$ cat config.mk
export PLATFORM = asap7
export DESIGN_NAME = filt_scan
export DESIGN_NICKNAME = d
export VERILOG_FILES = /design/src/rtl/filt_scan.sv
export SDC_FILE = /design/constraint.sdc
export NUM_CORES = 1
export LEC_CHECK = 0
export ABC_AREA = 0
export BUFFER_PORTS_ARGS = -buffer_cell BUFx2_ASAP7_75t_R
export CELL_PAD_IN_SITES_DETAIL_PLACEMENT = 2
export CELL_PAD_IN_SITES_GLOBAL_PLACEMENT = 2
export CORE_ASPECT_RATIO = 2
export CORE_MARGIN = 1.5
export CORE_UTILIZATION = 33
export CORNER = TC
export CTS_BUF_LIST = BUFx4_ASAP7_75t_R
export DETAILED_ROUTE_END_ITERATION = 6
export PLACE_DENSITY_LB_ADDON = 0.1
export SYNTH_ARGS = -nofsm -noshare
export SYNTH_HDL_FRONTEND = slang
export SYNTH_SLANG_ARGS = --single-unit
$ cat constraint.sdc
# times in ps, capacitances in fF
create_clock -name clk -period 480 [get_ports clk]
set_input_delay 96 -clock clk [delete_from_list [all_inputs] [get_ports clk]]
set_output_delay 96 -clock clk [all_outputs]
set_load 1 [all_outputs]
$ cat src/rtl/filt_scan.sv
// Time-shared 0/1 hysteresis filter: one evaluator scans N channels round-robin
// per sample tick, holding per-channel run counts and levels, and reports flips.
module filt_scan #(
    parameter int unsigned N     = 8,
    parameter int unsigned IDX_W = 3,
    parameter int unsigned DIV   = 16,
    parameter int unsigned THR   = 3
) (
    input  logic             clk,
    input  logic             rst,
    input  logic             en,
    input  logic [N-1:0]     i,
    output logic [N-1:0]     y,
    output logic             evt_valid,
    input  logic             evt_ready,
    output logic [IDX_W-1:0] evt_idx,
    output logic             evt_lvl,
    output logic             busy,
    output logic             ovf,
    input  logic             ovf_clr
);

    localparam int unsigned TW  = (DIV > 1) ? $clog2(DIV) : 1;
    localparam int unsigned CW  = (THR > 1) ? $clog2(THR + 1) : 1;
    localparam int unsigned CIW = CW + 1;

    typedef enum logic [1:0] {
        IDLE  = 2'd0,
        SCAN  = 2'd1,
        STALL = 2'd2
    } state_t;

    state_t           state;
    logic [TW-1:0]    tcnt;
    logic [N-1:0]     samp;
    logic [IDX_W-1:0] ptr;
    logic [CW-1:0]    cnt [N];

    logic             tick_c;
    logic             s_c;
    logic             lv_c;
    logic [CW-1:0]    c_c;
    logic [CIW-1:0]   c_inc_c;
    logic             flip_c;
    logic             slot_free_c;
    logic             last_c;

    // Sample tick divider; held at zero while disabled
    always_ff @(posedge clk or negedge rst) begin
        if (!rst) begin
            tcnt <= '0;
        end else if (!en) begin
            tcnt <= '0;
        end else if (tcnt == TW'(DIV - 1)) begin
            tcnt <= '0;
        end else begin
            tcnt <= tcnt + TW'(1);
        end
    end

    assign tick_c = en && (tcnt == TW'(DIV - 1));

    // Evaluator datapath for the channel under the scan pointer
    always_comb begin
        s_c         = samp[ptr];
        lv_c        = y[ptr];
        c_c         = cnt[ptr];
        c_inc_c     = CIW'(c_c) + CIW'(1);
        flip_c      = (s_c != lv_c) && (c_inc_c == CIW'(THR));
        slot_free_c = !evt_valid || evt_ready;
        last_c      = (ptr == IDX_W'(N - 1));
    end

    // Scan FSM, register bank and event slot
    always_ff @(posedge clk or negedge rst) begin
        if (!rst) begin
            state     <= IDLE;
            busy      <= 1'b0;
            samp      <= '0;
            ptr       <= '0;
            y         <= '0;
            evt_valid <= 1'b0;
            evt_idx   <= '0;
            evt_lvl   <= 1'b0;
            for (int unsigned k = 0; k < N; k++) begin
                cnt[k] <= '0;
            end
        end else begin
            if (evt_valid && evt_ready) begin
                evt_valid <= 1'b0;
            end
            case (state)
                IDLE: begin
                    if (tick_c) begin
                        samp  <= i;
                        ptr   <= '0;
                        state <= SCAN;
                        busy  <= 1'b1;
                    end
                end
                SCAN: begin
                    if (!flip_c || slot_free_c) begin
                        if (!flip_c) begin
                            cnt[ptr] <= (s_c == lv_c) ? '0 : c_inc_c[CW-1:0];
                        end else begin
                            y[ptr]    <= s_c;
                            cnt[ptr]  <= '0;
                            evt_valid <= 1'b1;
                            evt_idx   <= ptr;
                            evt_lvl   <= s_c;
                        end
                        if (last_c) begin
                            state <= IDLE;
                            busy  <= 1'b0;
                        end else begin
                            ptr <= ptr + IDX_W'(1);
                        end
                    end else begin
                        state <= STALL;
                    end
                end
                STALL: begin
                    if (slot_free_c) begin
                        state <= SCAN;
                    end
                end
                default: begin
                    state <= IDLE;
                    busy  <= 1'b0;
                end
            endcase
        end
    end

    // Sticky overflow: a tick that lands outside IDLE is dropped; set beats clear
    always_ff @(posedge clk or negedge rst) begin
        if (!rst) begin
            ovf <= 1'b0;
        end else if (tick_c && (state != IDLE)) begin
            ovf <= 1'b1;
        end else if (ovf_clr) begin
            ovf <= 1'b0;
        end
    end

endmodule

### Word-level counts from Yosys, hierarchy flattened

Index checks and enable logic that the tools add are counted.

* logic and storage cells: 98
* latch bits: 0
* memories: 0
* output and inout port bits: 15
* memory bits (writable): 0
* memory bits (read-only): 0
* register bits: 48
* input port bits: 13

* bitwise operators: 4
* mux-type cells: 36
* reductions and logical operators: 20
* eq/ne operators: 13
* $add $sub $neg: 3
* order comparisons: 4
* multiply operators: 0
* div/mod/pow operators: 0
* shift operators: 0

Operators with widths (number)
* $and A16 B16 Y16: 1
* $bwmux W16: 1
* $mux W16: 1
* $mux W2: 8
* $not A16 Y16: 1
* $mux W1: 12
* $ne A2 B2 Y1 const B: 5
* $mux W3: 3
* $bwmux W8: 1
* $mux W4: 2
* $reduce_and A4 Y1: 2
* $bmux W1 S3: 2
* $bmux W2 S3: 1
* $demux W2 S3: 1
* $logic_and A1 B1 Y1: 6
* $pmux W2 S3: 1
* $pmux W3 S2: 1
* $reduce_and A3 Y1: 2
* $reduce_bool A2 Y1: 3
* $add A4 B1 Y4 const B: 1
* $eq A4 B4 Y1 const B: 1
* $ge A4 B4 Y1 const B: 1
* $lt A3 B4 Y1 const B: 1
* $lt A4 B1 Y1 const B: 1
* other kinds (18): 21

### Longest topological paths before layout

Gate-level depths: netlist of the first run.

* depth in word-level cells: 11
* depth in mapped cells: 11
* mapped depth without buffers: 8

### Worst setup path after synthesis of the first run

Ideal clock, no wire load.

* path type: register to register
* start: register ptr[0]
* end: register y[7]
* stages on the path, launching flop included: 11
* required time: 452.1 ps
* setup slack: 83.1 ps
* setup time: 27.9 ps
* path buffers: 3
* clock period less this slack: 396.9 ps
* data arrival time: 369.0 ps
* cells stage by stage: DFFASRHQNx1 -> BUFx3 -> AO33x2 -> AO21x1 -> OR4x1 -> BUFx6f -> XOR2x2 -> OR3x1 -> BUFx6f -> OR3x1 -> OAI21x1

* word-level cells in the longest chain between the ends: 10
* elaborated cells between the ends (all ways): 21
* those cells by class: add/sub (1); order compare (2); eq/ne (2); mux (10); bitwise (1); reduce/logical (5)

Ends and longest elaborated chain
* start, declared: RTL line 36 `logic [IDX_W-1:0] ptr;`
* start signal, assigned: RTL line 116 `ptr <= ptr + IDX_W'(1);`
* $not A3 Y4 (not written as such): RTL line 67 `c_c = cnt[ptr];`
* $bmux W2 S3: RTL line 67
* $mux W2 (not written as such) (2 in series): RTL line 67
* $add A2 B1 Y3: RTL line 68 `c_inc_c = CIW'(c_c) + CIW'(1);`
* $eq A3 B2 Y1: RTL line 69 `flip_c = (s_c != lv_c) && (c_inc_c == CIW'(THR));`
* $logic_and A1 B1 Y1: RTL line 69
* $logic_not A1 Y1
* $logic_or A1 B1 Y1: RTL line 102 `if (!flip_c || slot_free_c) begin`
* $reduce_and A3 Y1 (no source line)
* end signal, assigned: RTL line 81 `y <= '0;`
* end signal, assigned by index: RTL line 106 `y[ptr] <= s_c;`
* end, declared: RTL line 13 `output logic [N-1:0] y,`

Several ways; a longest one is shown, not always the timed one. The select of a mux whose other input is x is not followed.
A chain may end at the register's enable or synchronous reset.

### Final worst setup path of the first run

* start: register ptr[0]
* end: register ptr[2]

* word-level cells in the longest chain between the ends: 11
* elaborated cells between the ends (all ways): 22
* those cells by class: add/sub (2); eq/ne (5); mux (10); bitwise (1); reduce/logical (4)

Ends and longest elaborated chain (RTL line)
* $not A3 Y4 (not written as such): 67
* $bmux W2 S3: 67
* $mux W2 (not written as such) (2 in series): 67
* $add A2 B1 Y3: 68
* $eq A3 B2 Y1: 69
* $logic_and A1 B1 Y1: 69
* $logic_not A1 Y1
* $logic_or A1 B1 Y1: 102
* $ne A2 B2 Y1 (no source line)
* $reduce_and A4 Y1 (no source line)

Several ways; a longest one is shown, not always the timed one. The select of a mux whose other input is x is not followed.

==> results of run 1 <==
-- Yosys cell counts --
cell / n
AOI211x1: 2
OA21x2: 19
NOR3x1: 1
NAND2x1: 23
AO221x1: 4
TIEHIx1: 1
INVx2: 1
OA211x2: 5
AND4x1: 8
OR5x1: 1
NOR2x1: 9
BUFx3: 4
BUFx2: 15
AO21x1: 14
AO32x1: 3
AND3x1: 12
OR2x2: 3
OR3x1: 25
AOI21x1: 8
INVx1: 28
OA222x2: 1
DFFASRHQNx1: 48
AO22x1: 2
OAI22x1: 13
NOR2x2: 1
OR4x1: 3
AO33x2: 1
XOR2x2: 3
OAI21x1: 7
AND5x1: 3
AND2x2: 14
BUFx6f: 4
-- stage by stage --
step	power (uW)	hold slack (ps)	util, %	setup slack, ps	cells
final	174.2	40.52	39.35	25.55	466
after global placement	117.4	56.00	38.75	32.80	458
after CTS	176.9	38.57	39.33	22.42	466
after floorplan	111.0	53.74	-	83.08	333
after detailed placement	117.6	55.70	38.75	22.67	458
after global routing	181.1	38.15	39.35	3.805	466
-- cells by family (layout without fill, tap and decap cells) --
logic type	after synthesis	in the layout
xor+xnor	3	3
flops	48	48
buf+inv	52	71
compound gates	79	79
simple gates	103	103
other cells	1	48
-- power groups by stage --
stage               registers, uW  clock network (uW)  logic [uW]
finish                       87.2                59.4        27.6
global route                 87.4                64.4        29.3
CTS                          87.2                61.9        27.8
global placement             89.9                   0        27.5
detailed placement           90.0                   0        27.6
floorplan                    89.2                   0        21.8
-- path summary, 6_finish.rpt --
path | from | endpoint | depth (start not counted)
min reg2reg | cnt[5]$_DFFE_PN0P_ | cnt[5]$_DFFE_PN0P_ | 1
min | ovf_clr | ovf$_DFFE_PN0P_ | 2
min in group asynchronous | rst | samp[3]$_DFFE_PN0P_ | 1
max | ptr[0]$_DFFE_PN0P_ | ptr[2]$_DFFE_PN0P_ | 8
max reg2reg | ptr[0]$_DFFE_PN0P_ | ptr[2]$_DFFE_PN0P_ | 8
max in group asynchronous | rst | cnt[2]$_DFFE_PN0P_ | 1
-- cell type report --
cell class	instances	area, sq um	share of cell area, %
timing repair buffer	34	2.639	5.566
tie	48	2.100	4.428
multi-input combinational	185	19.16	40.41
clock buffer	5	0.5103	1.076
tap	114	3.324	7.011
clock inverter	3	0.1895	0.3998
sequential	48	18.20	38.38
inverter	29	1.298	2.737
-- state kept, by name, summed over array words and instances, names as in the netlist --
signal and flops:
evt_idx 3, busy 1, evt_lvl 1, samp 8, ptr 3, ovf 1, evt_valid 1, cnt 16
y 8, state 2, tcnt 4
-- worst max-delay path, stage by stage, from the launching register on --
cell	delay (ps)
DFFASRHQNx1	90
INVx1	68
AO21x1	39
AND3x1	19
OR4x1	47
XOR2x2	55
NOR2x1	45
AO221x1	53
AO221x1	34
-- repair_timing --
item,in CTS,in global routing
resized for setup,0,1
endpoints found under the setup margin,0,5
setup buffers,0,0
-- metal layers --
metal	global-route usage, %	vias to the layer above
M1	-	1079
M2	11.20	1648
M3	14.91	95
M4	1.064	18
M5	1.643	0
M6	0	0
M7	0	-
==> impl_results.md, run 1 <==
- Outcome: completed
- GRT Total Usage: 6.041%
- Comb pwr share: 15.8%
- CP required: 536 ps
- Largest net degree at the start of global routing: 49
- CTS clk-pin slew, worst paths: 28 ps
- ANT cells: 0
- Cts hold-fix bufs: 0
- Adder-Cell Fraction of Synth Area: 0%
- Slew @ Worst Pin: 217.7 ps
- Largest family of logic cells by synthesized area: simple AND/OR/NAND/NOR gates
- Element type at the critical path end: flip-flop
- Total clock sinks: 48
- Final setup fails: 0
- Worst R2R Setup Slack: 26 ps
- Share of the synthesized area in the top cell type: 44.70%
- Worst skew pair latency: 59 ps
- Sequential share of power: 50.1%
- Clock Path Buffers: 2
- Die W: 10.85 um
- WL M4: 34 um
- DP HPWL: 739.8 um
- Fillcell total: 754
- Period utilisation layout: 94.68%
- Layout cell share with drive strength beyond 1: 25.85%
- Worst EP arrival: 510 ps
- Pwr Density: 3673 nW/um^2
- Routed M2 length: 334 um
- Max IR drop VDD: 0.001392 V
- Io pins: 28
- CTS tree: done
- Sw frac: 33.71%
- Via count: 2,840
- WL/cell: 2.084 um
- Most frequent cells in the layout: DFFASRHQNx1, TIEHIx1, INVx1, BUFx2, OR3x1
- DP Area: 46.70 sq um
- Vias per inst: 6.094
- Cts bufs inserted: 5
- RSZ-0062 raised after global routing: false
- HP Class: in2reg
- CTS H-tree lvls: 2
- P_sw: 58.71 uW
- XOR/XNOR Fraction of Synth Area: 1.182%
- Final Hold Fails: 0
- Initial drt markers: 42
- Crit Path Class: reg2reg
- Top cell type by total area after synthesis: DFFASRHQNx1
- Avg Cell Area, Syn: 0.1423 sq um
- Synthesized area: 40.71 sq um
- Chip Height: 18.71 um
- Register area share after synthesis: 44.70%
- Final min period: 454.5 ps
- 1st-pass router iterations: 3
- Max Cap Viol: 0
- Simple-Gate Fraction of Synth Area: 23.14%
- P&R area growth vs syn: 16.48%
- Max_slew headroom: 31.96%
- Max-slew violation count: 0
- Synth unique cells: 32
- # DRC: 0
- Layout Skew: 4.712 ps
- First-pass GRT wire length: 1.576 mm
- Power Internal: 115.4 uW
- Seq cells post-synth: 48
- Clock network power share: 34.1%
- Complex-gate fraction of the synthesized area: 22.74%
- Setup TNS: 0 ps
- Fmax: 2200 MHz
- CP max FO: 14
- Post-Route WL: 971 um
- Core ar.: 120.5 sq um
- Leakage power total: 0.03501 uW
- M3 WL post-DR: 580 um
- Clock Tree Root: BUFx4
- Routed Antenna Nets: 0
- Fin area: 47.41 sq um
- Die ar.: 203.0 sq um
- Syn Inst Count: 286
- Final Wtd Congestion: 0.5202
- Vias in the first global route: 2,930
- Startpoint Class: flip-flop
- Gr ovfl total: 0
- Ranking of synthesized cells by area: DFFASRHQNx1, OR3x1, NAND2x1
- YS warnings: 1
- FP Rows: 57
- Starting density of the core: 33.78%
- IO buf count: 27
- Top layer reached by signal wires: M5
- # nets final: 364
No activity file was read; power rests on OpenSTA's default activity.
==> inputs of run 2 (changes only) <==
--- a/config.mk
+++ b/config.mk
@@ -15,7 +15,7 @@
 export CORNER = TC
 export CTS_BUF_LIST = BUFx4_ASAP7_75t_R
 export DETAILED_ROUTE_END_ITERATION = 6
-export PLACE_DENSITY_LB_ADDON = 0.1
+export PLACE_DENSITY = 0.71
 export SYNTH_ARGS = -nofsm -noshare
 export SYNTH_HDL_FRONTEND = slang
 export SYNTH_SLANG_ARGS = --single-unit
==> run 2 against run 1 <==
Clock skew increased by 0.39 ps. Sequential cell count unchanged. Total power increased by 0.38%. Sequential share of layout area decreased by 0.19 points. Critical path type unchanged.
==> impl_results.md, run 2 (synthesis results as in run 1) <==
- Outcome: completed
- Worst R2R Setup Slack: 42 ps (+17 ps)
- # resized after CTS: 0 (unchanged)
- # nets final: 368 (+1.1%)
- Reg2Reg Depth: 10 (+2)
- CP most frequent cell: NAND2x1
- Crit-path slowest cell: DFFASRHQNx1
- Clock Path Buffers: 2 (unchanged)
- Cts hold-fix bufs: 0 (unchanged)
- Fillcell total: 766 (+1.6%)
- Max-slew violation count: 0 (unchanged)
- Vias per inst: 6.203 (+1.8%)
- Layout Skew: 5.100 ps (+0.3884 ps)
- Final Hold Fails: 0 (unchanged)
- DP HPWL: 789.6 um (+6.7%)
- CTS clk-pin slew, worst paths: 29 ps (about the same)
- Total clock sinks: 48 (unchanged)
- IO buf count: 27 (unchanged)
- Most flops, register: cnt
- Period utilisation layout: 91.20% (-3.5 points)
- CP required: 523 ps (-13 ps)
- WL/cell: 2.145 um (+2.9%)
- Area occupied by multi-input gates: 19.16 sq um (unchanged)
- R2R Path Start: ptr[0]$_DFFE_PN0P_
- FP Rows: 57 (unchanged)
- Max Cap Viol: 0 (unchanged)
- Setup crit end: evt_idx[2]$_DFFE_PN0P_
- ANT cells: 0 (unchanged)
- Vias in the first global route: 2,909 (-0.72%)
- RSZ-0062 raised after global routing: false
- Slew @ Worst Pin: 223.5 ps (+5.779 ps)
- Die ar.: 203.0 sq um (unchanged)
- # DRC: 0 (unchanged)
- GRT Total Usage: 6.172% (+0.13 points)
- Routed Antenna Nets: 0 (unchanged)
- CTS tree: done
- Max stage delay on crit path: 87 ps (-3 ps)
- Starting density of the core: 33.78% (unchanged)
- Crit Path Class: reg2reg
- Leakage power total: 0.03554 uW (+1.5%)
- Core ar.: 120.5 sq um (unchanged)
- Register area: 18.20 sq um (unchanged)
- Setup TNS: 0 ps (unchanged)
- Layout cell share with drive strength beyond 1: 26.20% (+0.34 points)
- Largest net degree at the start of global routing: 49 (unchanged)
- Startpoint Class: flip-flop
- Element type at the critical path end: flip-flop
- Worst-path cell chain: INVx1 -> BUFx3 -> NAND2x1 -> OA222x2 -> AOI21x1 -> NAND2x1 -> NOR3x1 -> BUFx3 -> NAND2x1 -> OA21x2
- 1st-pass router iterations: 3 (unchanged)
- Chip Height: 18.71 um (unchanged)
- Final Wtd Congestion: 0.5304 (+2.0%)
- Most frequent cells in the layout: DFFASRHQNx1, TIEHIx1, INVx1, BUFx2, OR3x1
- DP Area: 46.99 sq um (+0.62%)
- Die W: 10.85 um (unchanged)
- Via count: 2,909 (+2.4%)
- First-pass GRT wire length: 1.588 mm (+0.76%)
- Critical path origin: ptr[0]$_DFFE_PN0P_
- Worst skew pair latency: 60 ps (about the same)
- Max_slew headroom: 30.15% (-1.8 points)
- Gr ovfl total: 0 (unchanged)
- Largest regs: cnt (16), samp (8), y (8)
- CTS H-tree lvls: 2 (unchanged)
- FF-to-FF End: evt_idx[2]$_DFFE_PN0P_
- Cts bufs inserted: 5 (unchanged)
- HP Class: in2reg
- Fmax: 2284 MHz (+3.8%)
- Initial drt markers: 87 (+110%)
- CP max FO: 9 (-5)
- Worst EP arrival: 481 ps (-30 ps)
- Setup repair bufs after CTS: 0 (unchanged)
- Final min period: 437.7 ps (-16.72 ps)
- P&R area growth vs syn: 17.05%
- Max IR drop VDD: 0.001481 V (+6.4%)
- Pwr Density: 3669 nW/um^2 (-0.11%)
- Final setup fails: 0 (unchanged)
- Post-Route WL: 1.006 mm (+3.6%)
- Io pins: 28 (unchanged)
- Fin area: 47.65 sq um (+0.49%)
- Number of flip-flops in the largest register: 16 (unchanged)
- Clock Tree Root: BUFx4
run 2: area by class of cell:
| type | instances | share of cell area, % |
|---|---|---|
| Timing Repair Buffer | 38 | 6.151 |
| Clock inverter | 2 | 0.3060 |
| Multi-Input combinational cell | 185 | 40.21 |
| Tie cell | 48 | 4.406 |
| Clock buffer | 5 | 1.071 |
| Sequential cell | 48 | 38.19 |
| Tap cell | 114 | 6.977 |
| Inverter | 29 | 2.693 |
run 2: power breakdown:
part,internal (uW),switching (uW),total [uW]
logic,9.88,18.5,28.4
clock network,20.8,38.6,59.3
registers,84.8,2.29,87.1
total,115,59.3,175
run 2: critical path: cells and delay by family, from the launching register on:
kind | cells | cell delay [ps]
buffers and inverters | 3 | 118
DFF | 1 | 87
and+or+nand+nor | 4 | 129
AOI/OAI and AO/OA | 3 | 84
run 2: how the worst min path moves through the flow:
stage,start,cells after the start,to
CTS,ovf_clr,2,ovf$_DFFE_PN0P_
detailed placement,cnt[12]$_DFFE_PN0P_,1,cnt[12]$_DFFE_PN0P_
floorplan,cnt[5]$_DFFE_PN0P_,1,cnt[5]$_DFFE_PN0P_
global placement,ovf$_DFFE_PN0P_,1,ovf$_DFFE_PN0P_
finish,ovf_clr,2,ovf$_DFFE_PN0P_
global route,ovf_clr,2,ovf$_DFFE_PN0P_
run 2: layer usage:
metal	vias to the layer above	GRT usage (%)	wire, um
M1	1086	-	-
M2	1715	10.96	328
M3	92	15.61	617
M4	16	1.161	39
M5	0	1.643	20
M6	0	0	0
M7	-	0	0
run 2: metrics by stage:
step,total power (uW),cells,hold WS (ps),utilization (%),worst slack (ps)
after detailed placement,118.3,462,57.54,39.00,47.06
after CTS,177.8,469,39.54,39.54,41.75
after global routing,181.7,469,39.62,39.54,17.83
final,174.8,469,41.71,39.54,42.26
after floorplan,111.0,333,53.74,-,83.08
after global placement,118.0,462,56.94,39.00,54.54
==> inputs of run 3 (changes only) <==
--- a/config.mk
+++ b/config.mk
@@ -7,15 +7,13 @@
 export LEC_CHECK = 0
 export ABC_AREA = 0
 export BUFFER_PORTS_ARGS = -buffer_cell BUFx2_ASAP7_75t_R
-export CELL_PAD_IN_SITES_DETAIL_PLACEMENT = 2
-export CELL_PAD_IN_SITES_GLOBAL_PLACEMENT = 2
 export CORE_ASPECT_RATIO = 2
 export CORE_MARGIN = 1.5
 export CORE_UTILIZATION = 33
 export CORNER = TC
 export CTS_BUF_LIST = BUFx4_ASAP7_75t_R
 export DETAILED_ROUTE_END_ITERATION = 6
-export PLACE_DENSITY = 0.71
+export PLACE_DENSITY = 0.53
 export SYNTH_ARGS = -nofsm -noshare
 export SYNTH_HDL_FRONTEND = slang
 export SYNTH_SLANG_ARGS = --single-unit
==> constraint.sdc (replaced) <==
# times in ps, capacitances in fF
create_clock -name clk -period 520 [get_ports clk]
set_input_delay 104 -clock clk [delete_from_list [all_inputs] [get_ports clk]]
set_output_delay 104 -clock clk [all_outputs]
set_load 1 [all_outputs]
==> run 3 against run 2 <==
Sequential share of layout area rose by 0.27 points. Utilization is 0.28 points lower. Combinational power decreased by 13%. Count of clock-buffer cells in the layout increased by 1. Register-to-register slack better by 7 ps. Wire length down 15%. Non-clock buffer count down 4.
==> impl_results.md, run 3 (synthesis results as in run 1) <==
- Outcome: completed
- Setup slack at placement: 49.52 ps (+2.455 ps)
- Post-Route WL: 860 um (-15%)
- CTS clk-pin slew, worst paths: 26 ps (-3 ps)
- GRT Total Usage: 5.250% (-0.92 points)
- Most flops, register: cnt
- Fillcell total: 625 (-18%)
- Number of flip-flops in the largest register: 16 (unchanged)
- Crit Path Class: reg2reg
- Layout Skew: 3.890 ps (-1.210 ps)
- Layout cell share with drive strength beyond 1: 25.36% (-0.84 points)
- # DRC: 0 (unchanged)
- Max IR drop VDD: 0.001372 V (-7.4%)
- P&R area growth vs syn: 16.23%
- Final min period: 470.8 ps (+33.04 ps)
- # resized after CTS: 0 (unchanged)
- Leakage power total: 0.03482 uW (-2.0%)
- CTS H-tree lvls: 2 (unchanged)
- Post-layout util: 39.26% (-0.28 points)
- Largest net degree at the start of global routing: 49 (unchanged)
- Most frequent cells in the layout: DFFASRHQNx1, TIEHIx1, INVx1, BUFx2, OR3x1
- Largest regs: cnt (16), samp (8), y (8)
- Period utilisation layout: 90.53% (-0.66 points)
- Io pins: 28 (unchanged)
- Die ar.: 203.0 sq um (unchanged)
- FF-to-FF End: ptr[2]$_DFFE_PN0P_
- Pwr Density: 3375 nW/um^2 (-8.0%)
- RSZ-0062 raised after global routing: false
- Hold_sp: ovf_clr
- Max-slew violation count: 0 (unchanged)
- Max_slew headroom: 33.84% (+3.7 points)
- IO buf count: 27 (unchanged)
- 1st-pass router iterations: 2 (-1)
- Startpoint Class: flip-flop
- Reg2Reg Depth: 9 (-1)
- Cts bufs inserted: 5 (unchanged)
- # nets final: 364 (-1.1%)
- HP Class: in2reg
- Total clock sinks: 48 (unchanged)
- CP required: 562 ps (+39 ps)
- First-pass GRT wire length: 1.378 mm (-13%)
- ANT cells: 0 (unchanged)
- Element type at the critical path end: flip-flop
- Slew @ Worst Pin: 211.7 ps (-11.82 ps)
- R2R Path Start: ptr[0]$_DFFE_PN0P_
- Fin cells: 465 (-0.85%)
- DP HPWL: 645.5 um (-18%)
- Via count: 2,863 (-1.6%)
- Hold endpoint: ovf$_DFFE_PN0P_
- FP Rows: 57 (unchanged)
- Worst skew pair latency: 58 ps (-2 ps)
- Worst EP arrival: 512 ps (+32 ps)
- CTS tree: done
- Final Hold Fails: 0 (unchanged)
- Hold path cells: 2 (unchanged)
- Placed cell count: 458 (-0.87%)
- Gr ovfl total: 0 (unchanged)
- Vias per inst: 6.157 (-0.73%)
- Final Wtd Congestion: 0.5158 (-2.8%)
- Worst setup margin: 49.22 ps (+6.955 ps)
- Vias in the first global route: 2,637 (-9.4%)
- Starting density of the core: 33.78% (unchanged)
- WL/cell: 1.849 um (-14%)
- Final setup fails: 0 (unchanged)
- Clock Tree Root: BUFx4
- Setup repair bufs after CTS: 0 (unchanged)
- Worst R2R Setup Slack: 49 ps (+7 ps)
- Setup TNS: 0 ps (unchanged)
- Fmax: 2124 MHz (-7.0%)
- Core ar.: 120.5 sq um (unchanged)
- Max Cap Viol: 0 (unchanged)
- Chip Height: 18.71 um (unchanged)
- CP max FO: 11 (+2)
- Clock Path Buffers: 2 (unchanged)
- Routed Antenna Nets: 0 (unchanged)
- Initial drt markers: 60 (-31%)
- Cts hold-fix bufs: 0 (unchanged)
- Die W: 10.85 um (unchanged)
run 3: power breakdown:
group,switching [uW],internal [uW]
clock,33.0,21.4
combinational,15.8,8.77
sequential,2.26,78.3
total,51.1,109
run 3: worst max path at each step:
stage | from | slack [ps] | endpoint
after global placement | ptr[0]$_DFFE_PN0P_ | 53 | ptr[2]$_DFFE_PN0P_
after global routing | ptr[0]$_DFFE_PN0P_ | 36 | ptr[2]$_DFFE_PN0P_
after CTS | ptr[0]$_DFFE_PN0P_ | 51 | ptr[2]$_DFFE_PN0P_
after detailed placement | ptr[0]$_DFFE_PN0P_ | 50 | ptr[2]$_DFFE_PN0P_
after floorplan | ptr[0]$_DFFE_PN0P_ | 123 | y[7]$_DFFE_PN0P_
final | ptr[0]$_DFFE_PN0P_ | 49 | ptr[2]$_DFFE_PN0P_
run 3: critical path, stage by stage (launching register included):
cell and delay, ps:
DFFASRHQNx1 96, BUFx3 41, AND2x2 22, AO21x1 21, AND3x1 17, OR4x1 65
XOR2x2 57, NOR2x1 47, AO221x1 48, AO221x1 36
run 3: per-layer routing:
layer / GRT usage, % / wire length [um]
M7: 0 / 0
M6: 0 / 0
M5: 1.523 / 18
M4: 1.296 / 51
M3: 12.41 / 497
M2: 9.956 / 292
run 3: cell type report:
cell class	instances	area [sq um]	area share (%)
clock buffers	6	0.6124	1.294
clock inverters	1	0.05832	0.1233
inverters	29	1.283	2.712
multi-input cells	185	19.16	40.49
flip-flops and latches	48	18.20	38.46
well taps	114	3.324	7.026
tie cells	48	2.100	4.438
repair buffers	34	2.581	5.455
run 3: per-stage QoR:
stage / hold slack (ps) / instance area, sq um / power (uW)
floorplan: 53.74 / 42.76 / 102.4
global placement: 55.86 / 46.64 / 107.8
detailed placement: 56.99 / 46.64 / 107.9
CTS: 48.11 / 47.31 / 161.9
global route: 46.73 / 47.31 / 165.5
finish: 50.40 / 47.31 / 159.7
